<file path="src/rtl/reg_file_output.sv">
// reg_file_output: parallel-to-serial unloader. Captures a flattened vector
// of N_REG signed words and streams it out two words per beat over a
// valid/ready interface, in the same word order the 2-per-cycle shift-in
// register file expects.
module reg_file_output #(
  parameter int WIDTH = 32,
  parameter int N_REG = 31
) (
  input  logic                    clk,
  input  logic                    rst,
  input  logic                    in_valid,
  output logic                    in_ready,
  input  logic [WIDTH*N_REG-1:0]  all_inputs,
  output logic                    out_valid,
  input  logic                    out_ready,
  output logic signed [WIDTH-1:0] out_1,
  output logic signed [WIDTH-1:0] out_2,
  output logic                    out_2_valid,
  output logic                    out_last,
  output logic                    done
);

  localparam int BEATS = (N_REG + 1) / 2;
  localparam int CNT_W = $clog2(BEATS + 1);
  localparam logic [CNT_W-1:0] LAST_CNT = CNT_W'(BEATS - 1);
  localparam bit N_ODD = (N_REG % 2) == 1;

  typedef enum logic {
    IDLE = 1'b0,
    SEND = 1'b1
  } state_e;

  state_e                   state_q, state_d;
  // Word n lives at bits [(n+1)*WIDTH-1 : n*WIDTH]; shifting right by two
  // words moves reg_f[i+2] into reg_f[i] and zero-fills the top two slots.
  logic [WIDTH*N_REG-1:0]   reg_f_q, reg_f_d;
  logic [CNT_W-1:0]         cnt_q, cnt_d;
  logic                     done_q, done_d;
  logic                     beat_acc;
  logic                     load;

  // Stream outputs and the upstream handshake, all decoded from state/cnt.
  // The out_ready -> in_ready path is combinational so a new vector can be
  // taken on the final beat with no bubble.
  always_comb begin
    out_valid   = (state_q == SEND);
    out_last    = out_valid && (cnt_q == LAST_CNT);
    in_ready    = (state_q == IDLE) || (out_last && out_ready);
    out_1       = signed'(reg_f_q[WIDTH-1:0]);
    out_2       = (N_ODD && out_last) ? '0 : signed'(reg_f_q[2*WIDTH-1:WIDTH]);
    out_2_valid = out_valid && !(out_last && N_ODD);
    done        = done_q;
    beat_acc    = out_valid && out_ready;
    load        = in_valid && in_ready;
  end

  // Next-state: load in IDLE, shift per accepted beat in SEND, reload or
  // return to IDLE on the final beat.
  always_comb begin
    // NOTE: every signal gets a default before the case so no path leaves
    // one unassigned; that is what keeps this block free of latches.
    state_d = state_q;
    reg_f_d = reg_f_q;
    cnt_d   = cnt_q;
    done_d  = 1'b0;
    case (state_q)
      IDLE: begin
        if (load) begin
          reg_f_d = all_inputs;
          cnt_d   = '0;
          state_d = SEND;
        end
      end
      SEND: begin
        if (beat_acc) begin
          if (out_last) begin
            done_d = 1'b1;
            if (load) begin
              reg_f_d = all_inputs;
              cnt_d   = '0;
            end else begin
              state_d = IDLE;
            end
          end else begin
            reg_f_d = reg_f_q >> (2 * WIDTH);
            cnt_d   = cnt_q + 1'b1;
          end
        end
      end
      default: state_d = IDLE;
    endcase
  end

  // State, data and counter registers with synchronous reset.
  always_ff @(posedge clk) begin
    if (rst) begin
      state_q <= IDLE;
      // NOTE: the data register is reset too, so out_1/out_2 read zero
      // after reset and a half-sent vector is never exposed again.
      reg_f_q <= '0;
      cnt_q   <= '0;
      done_q  <= 1'b0;
    end else begin
      // NOTE: non-blocking assignments here so every flop samples the
      // pre-edge value of the others regardless of statement order.
      state_q <= state_d;
      reg_f_q <= reg_f_d;
      cnt_q   <= cnt_d;
      done_q  <= done_d;
    end
  end

endmodule
</file>
<file path="config.mk">
export PLATFORM = asap7
export DESIGN_NAME = reg_file_output
export DESIGN_NICKNAME = d
export VERILOG_FILES = /design/src/rtl/reg_file_output.sv
export SDC_FILE = /design/constraint.sdc
export NUM_CORES = 2
export LEC_CHECK = 0
export BUFFER_PORTS_ARGS = -buffer_cell BUFx4_ASAP7_75t_R
export CAP_MARGIN = 40
export CORE_ASPECT_RATIO = 1.1
export CORE_MARGIN = 2
export CORE_UTILIZATION = 62
export CORNER = TC
export CTS_CLUSTER_SIZE = 25
export DETAILED_ROUTE_END_ITERATION = 8
export GPL_ROUTABILITY_DRIVEN = 0
export PLACE_DENSITY_LB_ADDON = 0.08
export SYNTH_ARGS = -nofsm -noshare
export SYNTH_HDL_FRONTEND = slang
export SYNTH_SLANG_ARGS = --single-unit
</file>
<file path="constraint.sdc">
# times in ps, capacitances in fF
create_clock -name clk -period 780 [get_ports clk]
set_clock_uncertainty 5 [all_clocks]
set_input_delay 234 -clock clk [delete_from_list [all_inputs] [get_ports clk]]
set_output_delay 234 -clock clk [all_outputs]
set_load 5 [all_outputs]
</file>
<file path="asap7_excerpts/config.mk">
# From asap7/config.mk (excerpt)
# A value set with ?= is a default, which the design's own settings replace.
export DONT_USE_CELLS          = *x1p*_ASAP7* *xp*_ASAP7*
export DONT_USE_CELLS          += SDF* ICG*
export MIN_ROUTING_LAYER       ?= M2
export MIN_CLK_ROUTING_LAYER   ?= M4
export MAX_ROUTING_LAYER       ?= M7
</file>
<file path="asap7_excerpts/tech.lef">
# From asap7/lef/asap7_tech_1x_201209.lef (excerpt)
LAYER M1
  TYPE ROUTING ;
  DIRECTION VERTICAL ;
  PITCH 0.036 ;
  WIDTH 0.018 ;
END M1
LAYER M2
  TYPE ROUTING ;
  DIRECTION HORIZONTAL ;
  WIDTH 0.018 ;
  PITCH 0.045 0.036 ;
END M2
LAYER M3
  TYPE ROUTING ;
  DIRECTION VERTICAL ;
  PITCH 0.036 ;
  WIDTH 0.018 ;
END M3
LAYER M4
  TYPE ROUTING ;
  DIRECTION HORIZONTAL ;
  PITCH 0.048 ;
  WIDTH 0.024 ;
END M4
LAYER M5
  TYPE ROUTING ;
  DIRECTION VERTICAL ;
  PITCH 0.048 ;
  WIDTH 0.024 ;
END M5
LAYER M6
  TYPE ROUTING ;
  DIRECTION HORIZONTAL ;
  PITCH 0.064 ;
  WIDTH 0.032 ;
END M6
LAYER M7
  TYPE ROUTING ;
  DIRECTION VERTICAL ;
  PITCH 0.064 ;
  WIDTH 0.032 ;
  TYPE ROUTING ;
  DIRECTION VERTICAL ;
END M7
# From asap7/lef/asap7sc7p5t_28_R_1x_220121a.lef (excerpt)
SITE asap7sc7p5t
  CLASS CORE ;
  SIZE 0.054 BY 0.270 ;
END asap7sc7p5t
</file>
<file path="asap7_excerpts/setRC.tcl">
# From asap7/setRC.tcl (excerpt)
# Resistance in kohm and capacitance in fF, per um of wire. Final timing uses extracted values instead.
set_layer_rc -layer M2 -resistance 4.62311E-02 -capacitance 1.84542E-01
set_layer_rc -layer M3 -resistance 3.63251E-02 -capacitance 1.53955E-01
set_layer_rc -layer M4 -resistance 2.03083E-02 -capacitance 1.89434E-01
set_layer_rc -layer M5 -resistance 1.93005E-02 -capacitance 1.71593E-01
set_layer_rc -layer M6 -resistance 1.18619E-02 -capacitance 1.76146E-01
set_layer_rc -layer M7 -resistance 1.25311E-02 -capacitance 1.47030E-01
set_wire_rc -signal -resistance 3.23151E-02 -capacitance 1.73323E-01
set_wire_rc -clock -resistance 5.13971E-02 -capacitance 1.44549E-01
</file>
<file path="asap7_excerpts/cells.lib">
/* An excerpt, not the whole library; the values are those that the flow read. It holds, for a
   selection of cell families, the type with the most instances after synthesis. Some cells of the
   worst setup path after layout are included. Some of that path's arcs have their delay table, in
   full. The other tables are samples, cut to their first index points. All files have the units and
   conditions of the first. Everything else is left out. */
/* asap7/lib/NLDM/asap7sc7p5t_INVBUF_RVT_TT_nldm_220122.lib.gz */
library (asap7sc7p5t_INVBUF_RVT_TT_nldm_211120) {
  delay_model : table_lookup;
  capacitive_load_unit (1,ff);
  leakage_power_unit : "1pW";
  time_unit : "1ps";
  voltage_unit : "1V";
  input_threshold_pct_fall : 50;
  input_threshold_pct_rise : 50;
  nom_temperature : 25;
  nom_voltage : 0.7;
  output_threshold_pct_fall : 50;
  output_threshold_pct_rise : 50;
  slew_lower_threshold_pct_fall : 10;
  slew_lower_threshold_pct_rise : 10;
  slew_upper_threshold_pct_fall : 90;
  slew_upper_threshold_pct_rise : 90;
  operating_conditions (PVT_0P7V_25C) {
    process : 1;
    temperature : 25;
    voltage : 0.7;
  }
  lu_table_template (delay_template_7x7_x1) {
    variable_1 : input_net_transition;
    variable_2 : total_output_net_capacitance;
  }
  cell (BUFx2_ASAP7_75t_R) {
    area : 0.0729;
    leakage_power () {
      value : 136.426;
    }
    pin (Y) {
      direction : output;
      function : "A";
    }
    pin (A) {
      direction : input;
      capacitance : 0.534279;
      rise_capacitance : 0.534279;
      fall_capacitance : 0.53423;
    }
  }
  cell (BUFx4_ASAP7_75t_R) {
    area : 0.10206;
    pin (Y) {
      direction : output;
      function : "A";
      timing () {
        related_pin : "A";
        timing_sense : positive_unate;
        timing_type : combinational;
        cell_rise (delay_template_7x7_x1) {
          index_1 ("5, 10, 20, 40, 80, 160, 320");
          index_2 ("2.88, 5.76, 11.52, 23.04, 46.08, 92.16, 184.32");
          values ( \
            "23.7587, 27.5835, 34.109, 46.0553, 69.2477, 115.287, 207.132", \
            "25.4088, 29.4016, 35.8348, 47.7925, 71.0026, 117.017, 208.998", \
            "28.9771, 32.7854, 39.2986, 51.2578, 74.4463, 120.468, 212.361", \
            "35.6106, 39.4194, 45.9622, 57.8366, 80.9503, 126.823, 218.753", \
            "45.6689, 49.6695, 56.3117, 68.2579, 91.2404, 137.248, 229.125", \
            "59.2667, 63.6185, 70.3686, 82.6114, 105.562, 151.419, 242.973", \
            "76.7032, 81.6944, 89.2514, 101.57, 124.54, 170.265, 262.29" \
          );
        }
      }
    }
    pin (A) {
      direction : input;
      capacitance : 0.538751;
      rise_capacitance : 0.538751;
      fall_capacitance : 0.538594;
    }
  }
  cell (INVx1_ASAP7_75t_R) {
    area : 0.04374;
    leakage_power () {
      value : 51.1588;
    }
    pin (Y) {
      direction : output;
      function : "!A";
    }
    pin (A) {
      direction : input;
      capacitance : 0.619928;
      rise_capacitance : 0.619928;
      fall_capacitance : 0.619647;
    }
  }
  cell (INVx8_ASAP7_75t_R) {
    area : 0.1458;
    pin (Y) {
      direction : output;
      function : "!A";
      timing () {
        related_pin : "A";
        timing_sense : negative_unate;
        timing_type : combinational;
        cell_rise (delay_template_7x7_x1) {
          index_1 ("5, 10, 20, 40, 80, 160, 320");
          index_2 ("5.76, 11.52, 23.04, 46.08, 92.16, 184.32, 368.64");
          values ( \
            "6.83401, 9.82916, 15.739, 27.4187, 50.779, 97.5092, 190.94", \
            "8.65449, 11.6337, 17.5289, 29.3128, 52.6011, 99.2426, 192.692", \
            "11.387, 15.2391, 21.3323, 32.9357, 56.2573, 102.809, 196.288", \
            "15.2626, 20.4394, 28.3252, 40.4051, 63.6199, 110.227, 203.79", \
            "20.4107, 27.5609, 38.6323, 54.6143, 78.9494, 125.383, 219.343", \
            "27.4588, 37.3841, 52.7271, 74.8009, 106.972, 155.687, 248.742", \
            "37.3499, 50.9931, 71.4533, 102.503, 146.996, 211.451, 308.87" \
          );
        }
      }
    }
    pin (A) {
      direction : input;
      capacitance : 4.61057;
      rise_capacitance : 4.61057;
      fall_capacitance : 4.60787;
    }
  }
}
/* asap7/lib/NLDM/asap7sc7p5t_SEQ_RVT_TT_nldm_220123.lib */
library (asap7sc7p5t_SEQ_RVT_TT_nldm_220123) {
  power_lut_template (passive_power_template_7x1) {
    variable_1 : input_transition_time;
  }
  cell (DFFHQNx1_ASAP7_75t_R) {
    area : 0.2916;
    leakage_power () {
      value : 229.737;
    }
    pin (QN) {
      direction : output;
      function : "IQN";
    }
    pin (CLK) {
      direction : input;
      capacitance : 0.474736;
      rise_capacitance : 0.474467;
      fall_capacitance : 0.474736;
      internal_power () {
        when : "(!D * !QN)";
        fall_power (passive_power_template_7x1) {
          index_1 ("5, 10");
          values ( \
            "0.573837, 0.570405" \
          );
        }
      }
    }
    pin (D) {
      direction : input;
      capacitance : 0.558822;
      rise_capacitance : 0.558822;
      fall_capacitance : 0.555706;
    }
    ff (IQN,IQNN) {
      clocked_on : "CLK";
      next_state : "!D";
    }
  }
}
/* asap7/lib/NLDM/asap7sc7p5t_SIMPLE_RVT_TT_nldm_211120.lib.gz */
library (asap7sc7p5t_SIMPLE_RVT_TT_nldm_211120) {
  power_lut_template (power_template_7x7_x1) {
    variable_1 : input_transition_time;
    variable_2 : total_output_net_capacitance;
  }
  cell (OR3x1_ASAP7_75t_R) {
    area : 0.08748;
    leakage_power () {
      value : 98.7865;
    }
    pin (Y) {
      direction : output;
      function : "(A) + (B) + (C)";
      internal_power () {
        related_pin : "C";
        rise_power (power_template_7x7_x1) {
          index_1 ("5, 10");
          index_2 ("0.72, 1.44");
          values ( \
            "0.0965984, 0.10064", \
            "0.0930368, 0.0970033" \
          );
        }
      }
    }
    pin (A) {
      direction : input;
      capacitance : 0.591509;
      rise_capacitance : 0.591509;
      fall_capacitance : 0.589412;
    }
    pin (B) {
      direction : input;
      capacitance : 0.553062;
      rise_capacitance : 0.541743;
      fall_capacitance : 0.553062;
    }
    pin (C) {
      direction : input;
      capacitance : 0.553348;
      rise_capacitance : 0.540973;
      fall_capacitance : 0.553348;
    }
  }
}
</file>
* The excerpt's cells in the synthesized netlist *
instances and area
  library cell      number  total area (um^2)
  INVx1             1043    45.621
  DFFHQNx1          999     291.308
  OR3x1             769     67.272
  BUFx2             717     52.269
  BUFx4             1       0.102
  other types (26)  3084    340.982
  total             6613    797.555

* Worst setup path after layout, arc by arc *
Extracted parasitics: loads include the wires, and delays are computed at the effective capacitance, not at the whole load.

launch
  kind = register to output
  launch clock arrival = 108.8 ps

arc by arc
  library cell  pins     transitions  wire delay to the input (ps)  slew at the input (ps)  fanout  load (fF)  cell delay (ps)
  DFFHQNx1      CLK->QN  rise->fall   0.0                           19.4                    5       5.66       75.6
  INVx3         A->Y     fall->rise   0.3                           53.9                    2       1.66       15.2
  BUFx3         A->Y     rise->rise   0.2                           17.4                    61      49.11      75.0
  OAI21x1       B->Y     rise->fall   2.9                           164.3                   2       6.03       61.1
  INVx8         A->Y     fall->rise   0.4                           74.4                    76      65.29      47.7
  BUFx4         A->Y     rise->rise   18.5                          113.0                   1       5.40       54.7

end of the path
  arrival time = 461.0 ps
  data required time = 541.0 ps
  slack = 80.0 ps

==> flow_summary.yaml <==
clock_network:
  cts_resized: 0
  numCtsBuffers: 53
  clkSinkCount: 999
  ctsLongestPathBuffers: 3
  postCtsSetupBuffers: 0
  cts_tree: "done"
  path_clk_slew_ps: 22
  holdBufCountCts: 0
  cts_max_level: 2
  clock_latency_ps: 112
  cts-root-buf: "BUFx8"
die:
  start_util_pct: 62.72
  die_h_um: 41.62
  core_area_um2: 1272
  io_pins: 1065
  rows: 138
  die_w_um: 38.20
  dieArea_um2: 1590
placed_design:
  dp_cells: 7273
  place_ws_ps: 177.1
  dpl-instance-area_um2: 865.6
  io_buffers: 1064
  place_hpwl_um: 19860
worst_setup_path:
  cp.arrival_ps: 461
  critPathRequiredTime_ps: 541
  path_class: "register to output port"
  max_stage_delay_ps: 76
  critical-path-slowest-cell: "DFFHQNx1"
  critPathCaptureType: "output port"
  crit_family: "buffers and inverters"
  cp_max_fo: 76
  cp_cell_sequence: "INVx3 -> BUFx3 -> OAI21x1 -> INVx8 -> BUFx4"
  cp-start-kind: "register"
  path_buf_inv: 4
global_route:
  grt_overflow: 0
  grt_pass1_vias: 58477
  grtUsageTotal_pct: 19.79
  grt_max_degree: 171
  grt_pass1_wl_um: 38840
synthesis:
  syn_area_um2: 797.6
  synth-main-ff-cell: "DFFHQNx1"
  syn_nets: 7609
  syn_area_per_cell_um2: 0.1206
  synth_cell_types: 31
  synthArstFlopShare_pct: 0
  synth_cells: 6613
  synth_warnings: 1
  ys_seq_area_share_pct: 36.53
  ys_ff_latch: 999
detailed_routing:
  wl_m2_um: 8299
  initialDrtViolationCount: 2621
  drt_first_pass_iters: 5
  postRouteAntennaNets: 0
  dr.max_layer_used: "M7"
  remaining_drc_errors: 0
  wl_m3_um: 12060
  num_vias: 68973
  dr_wl_m4_um: 6235
  finalWirelength_um: 28040
  avgRoutedWirePerCell_um: 3.805
  post_drt_via_cell_ratio: 9.359
finish:
  fin_area_um2: 889.5
  diodes: 0
  fillCellCount: 6860
  area_delta_synth_final_pct: 11.52
  nets: 7983
  layout_commonest_cell: "BUFx4"
  seqCellArea_um2: 291.3
  multi_input_area_um2: 392.8
  stdcell_count: 7370
  layout_common_cells: "1,062 x BUFx4, 1,040 x INVx1, 999 x DFFHQNx1"
  drive_gt1_share_pct: 29.46
run_status:
  status: "finished with violations"
  violations: "slew limit"
sta:
  worst_pin_slew_ps: 365.6
  setup_viol_count_final: 0
  slew_violations: 282
  relSlewSlack_pct: -14.24
  setup_ws_ps: 79.97
  rsz0062_at_grt: "no"
  min_period_over_period_pct: 89.75
  finalHoldViolCount: 0
  max_freq_mhz: 1429
  timing.final.crit_period_ps: 700.0
  fin_tns_setup_ps: 0
hold_path:
  hp-class: "register to register"
job:
  cap_violations: 0
power_and_ir_drop:
  power_uw: 3902
  vdd_drop_max_mv: 2.090
  powerDensity_nw_per_um2: 4387
  power_leakage_uw: 0.7401
[cell type report]
class                      count  area share (%)
multi-input combinational   3718           44.16
inverter                    1044           5.159
sequential                   999           32.75
timing repair buffer        1171           14.36
clock buffer                  84           2.370
clock inverter                 8         0.06557
tap                          346           1.134
[layer usage]
layer	global-route usage, %	vias up
M1	-	24392
M2	43.25	36288
M3	34.97	7389
M4	13.96	866
M5	6.029	34
M6	0.07579	4
M7	0	-
[worst paths after layout]
kind / slack [ps] / to / start / depth (start not counted)
max: 80 / out_2_valid / out_valid / 5
min: 52 / reg_f_q[720] / reg_f_q[784] / 2
max reg2reg: 177 / reg_f_q[421] / out_valid / 8
min reg2reg: 52 / reg_f_q[720] / reg_f_q[784] / 2
[flip-flops by register name, indices dropped and copies added, names as in the netlist]
signal     count
out_valid      1
cnt_q          5
reg_f_q      992
done           1
[cell families (layout without fill, tap and decap cells)]
group                  Yosys count  in the layout  share of synthesized area (%)
AOI/OAI and AO/OA             1505           1505                          22.36
buffers and inverters         1896           2307                          14.23
DFF                            999            999                          36.53
and+or+nand+nor               2213           2213                          26.88
[Yosys cell counts, types with 55 or more instances]
library cell,n,share of area [%]
INVx1,1043,5.7
DFFHQNx1,999,37
OR3x1,769,8.4
BUFx2,717,6.6
AO21x1,615,6.7
OR4x1,543,6.9
AND4x1,339,4.3
AND4x2,270,3.9
AOI221x1,248,6.3
OA211x2,192,2.8
AND2x2,184,2.0
OA21x2,147,1.9
AO32x1,135,2.0
AOI21x1,128,1.9
AND3x1,64,0.70
BUFx3,55,0.60
[through the flow]
stage | hold WS [ps] | util (%)
after floorplan | 52.32 | -
after global placement | 54.59 | 67.81
after detailed placement | 54.12 | 68.07
after CTS | 54.67 | 69.78
after global routing | 55.62 | 69.95
final | 51.50 | 69.95
[worst reg2reg max path, delay by kind of cell (launching register included)]
family / cells / stage delay, ps
buf+inv: 5 / 303
compound gates: 1 / 64
simple gates: 2 / 145
flops: 1 / 76
[where the power goes]
part / leakage, µW / total (µW) / switching, µW / internal [µW]
Clock: 0.0329 / 1120 / 553 / 563
Combinational: 0.481 / 1010 / 496 / 517
Sequential: 0.226 / 1770 / 68.7 / 1700
Total: 0.740 / 3900 / 1120 / 2780
(Power assumes the default switching activity.)
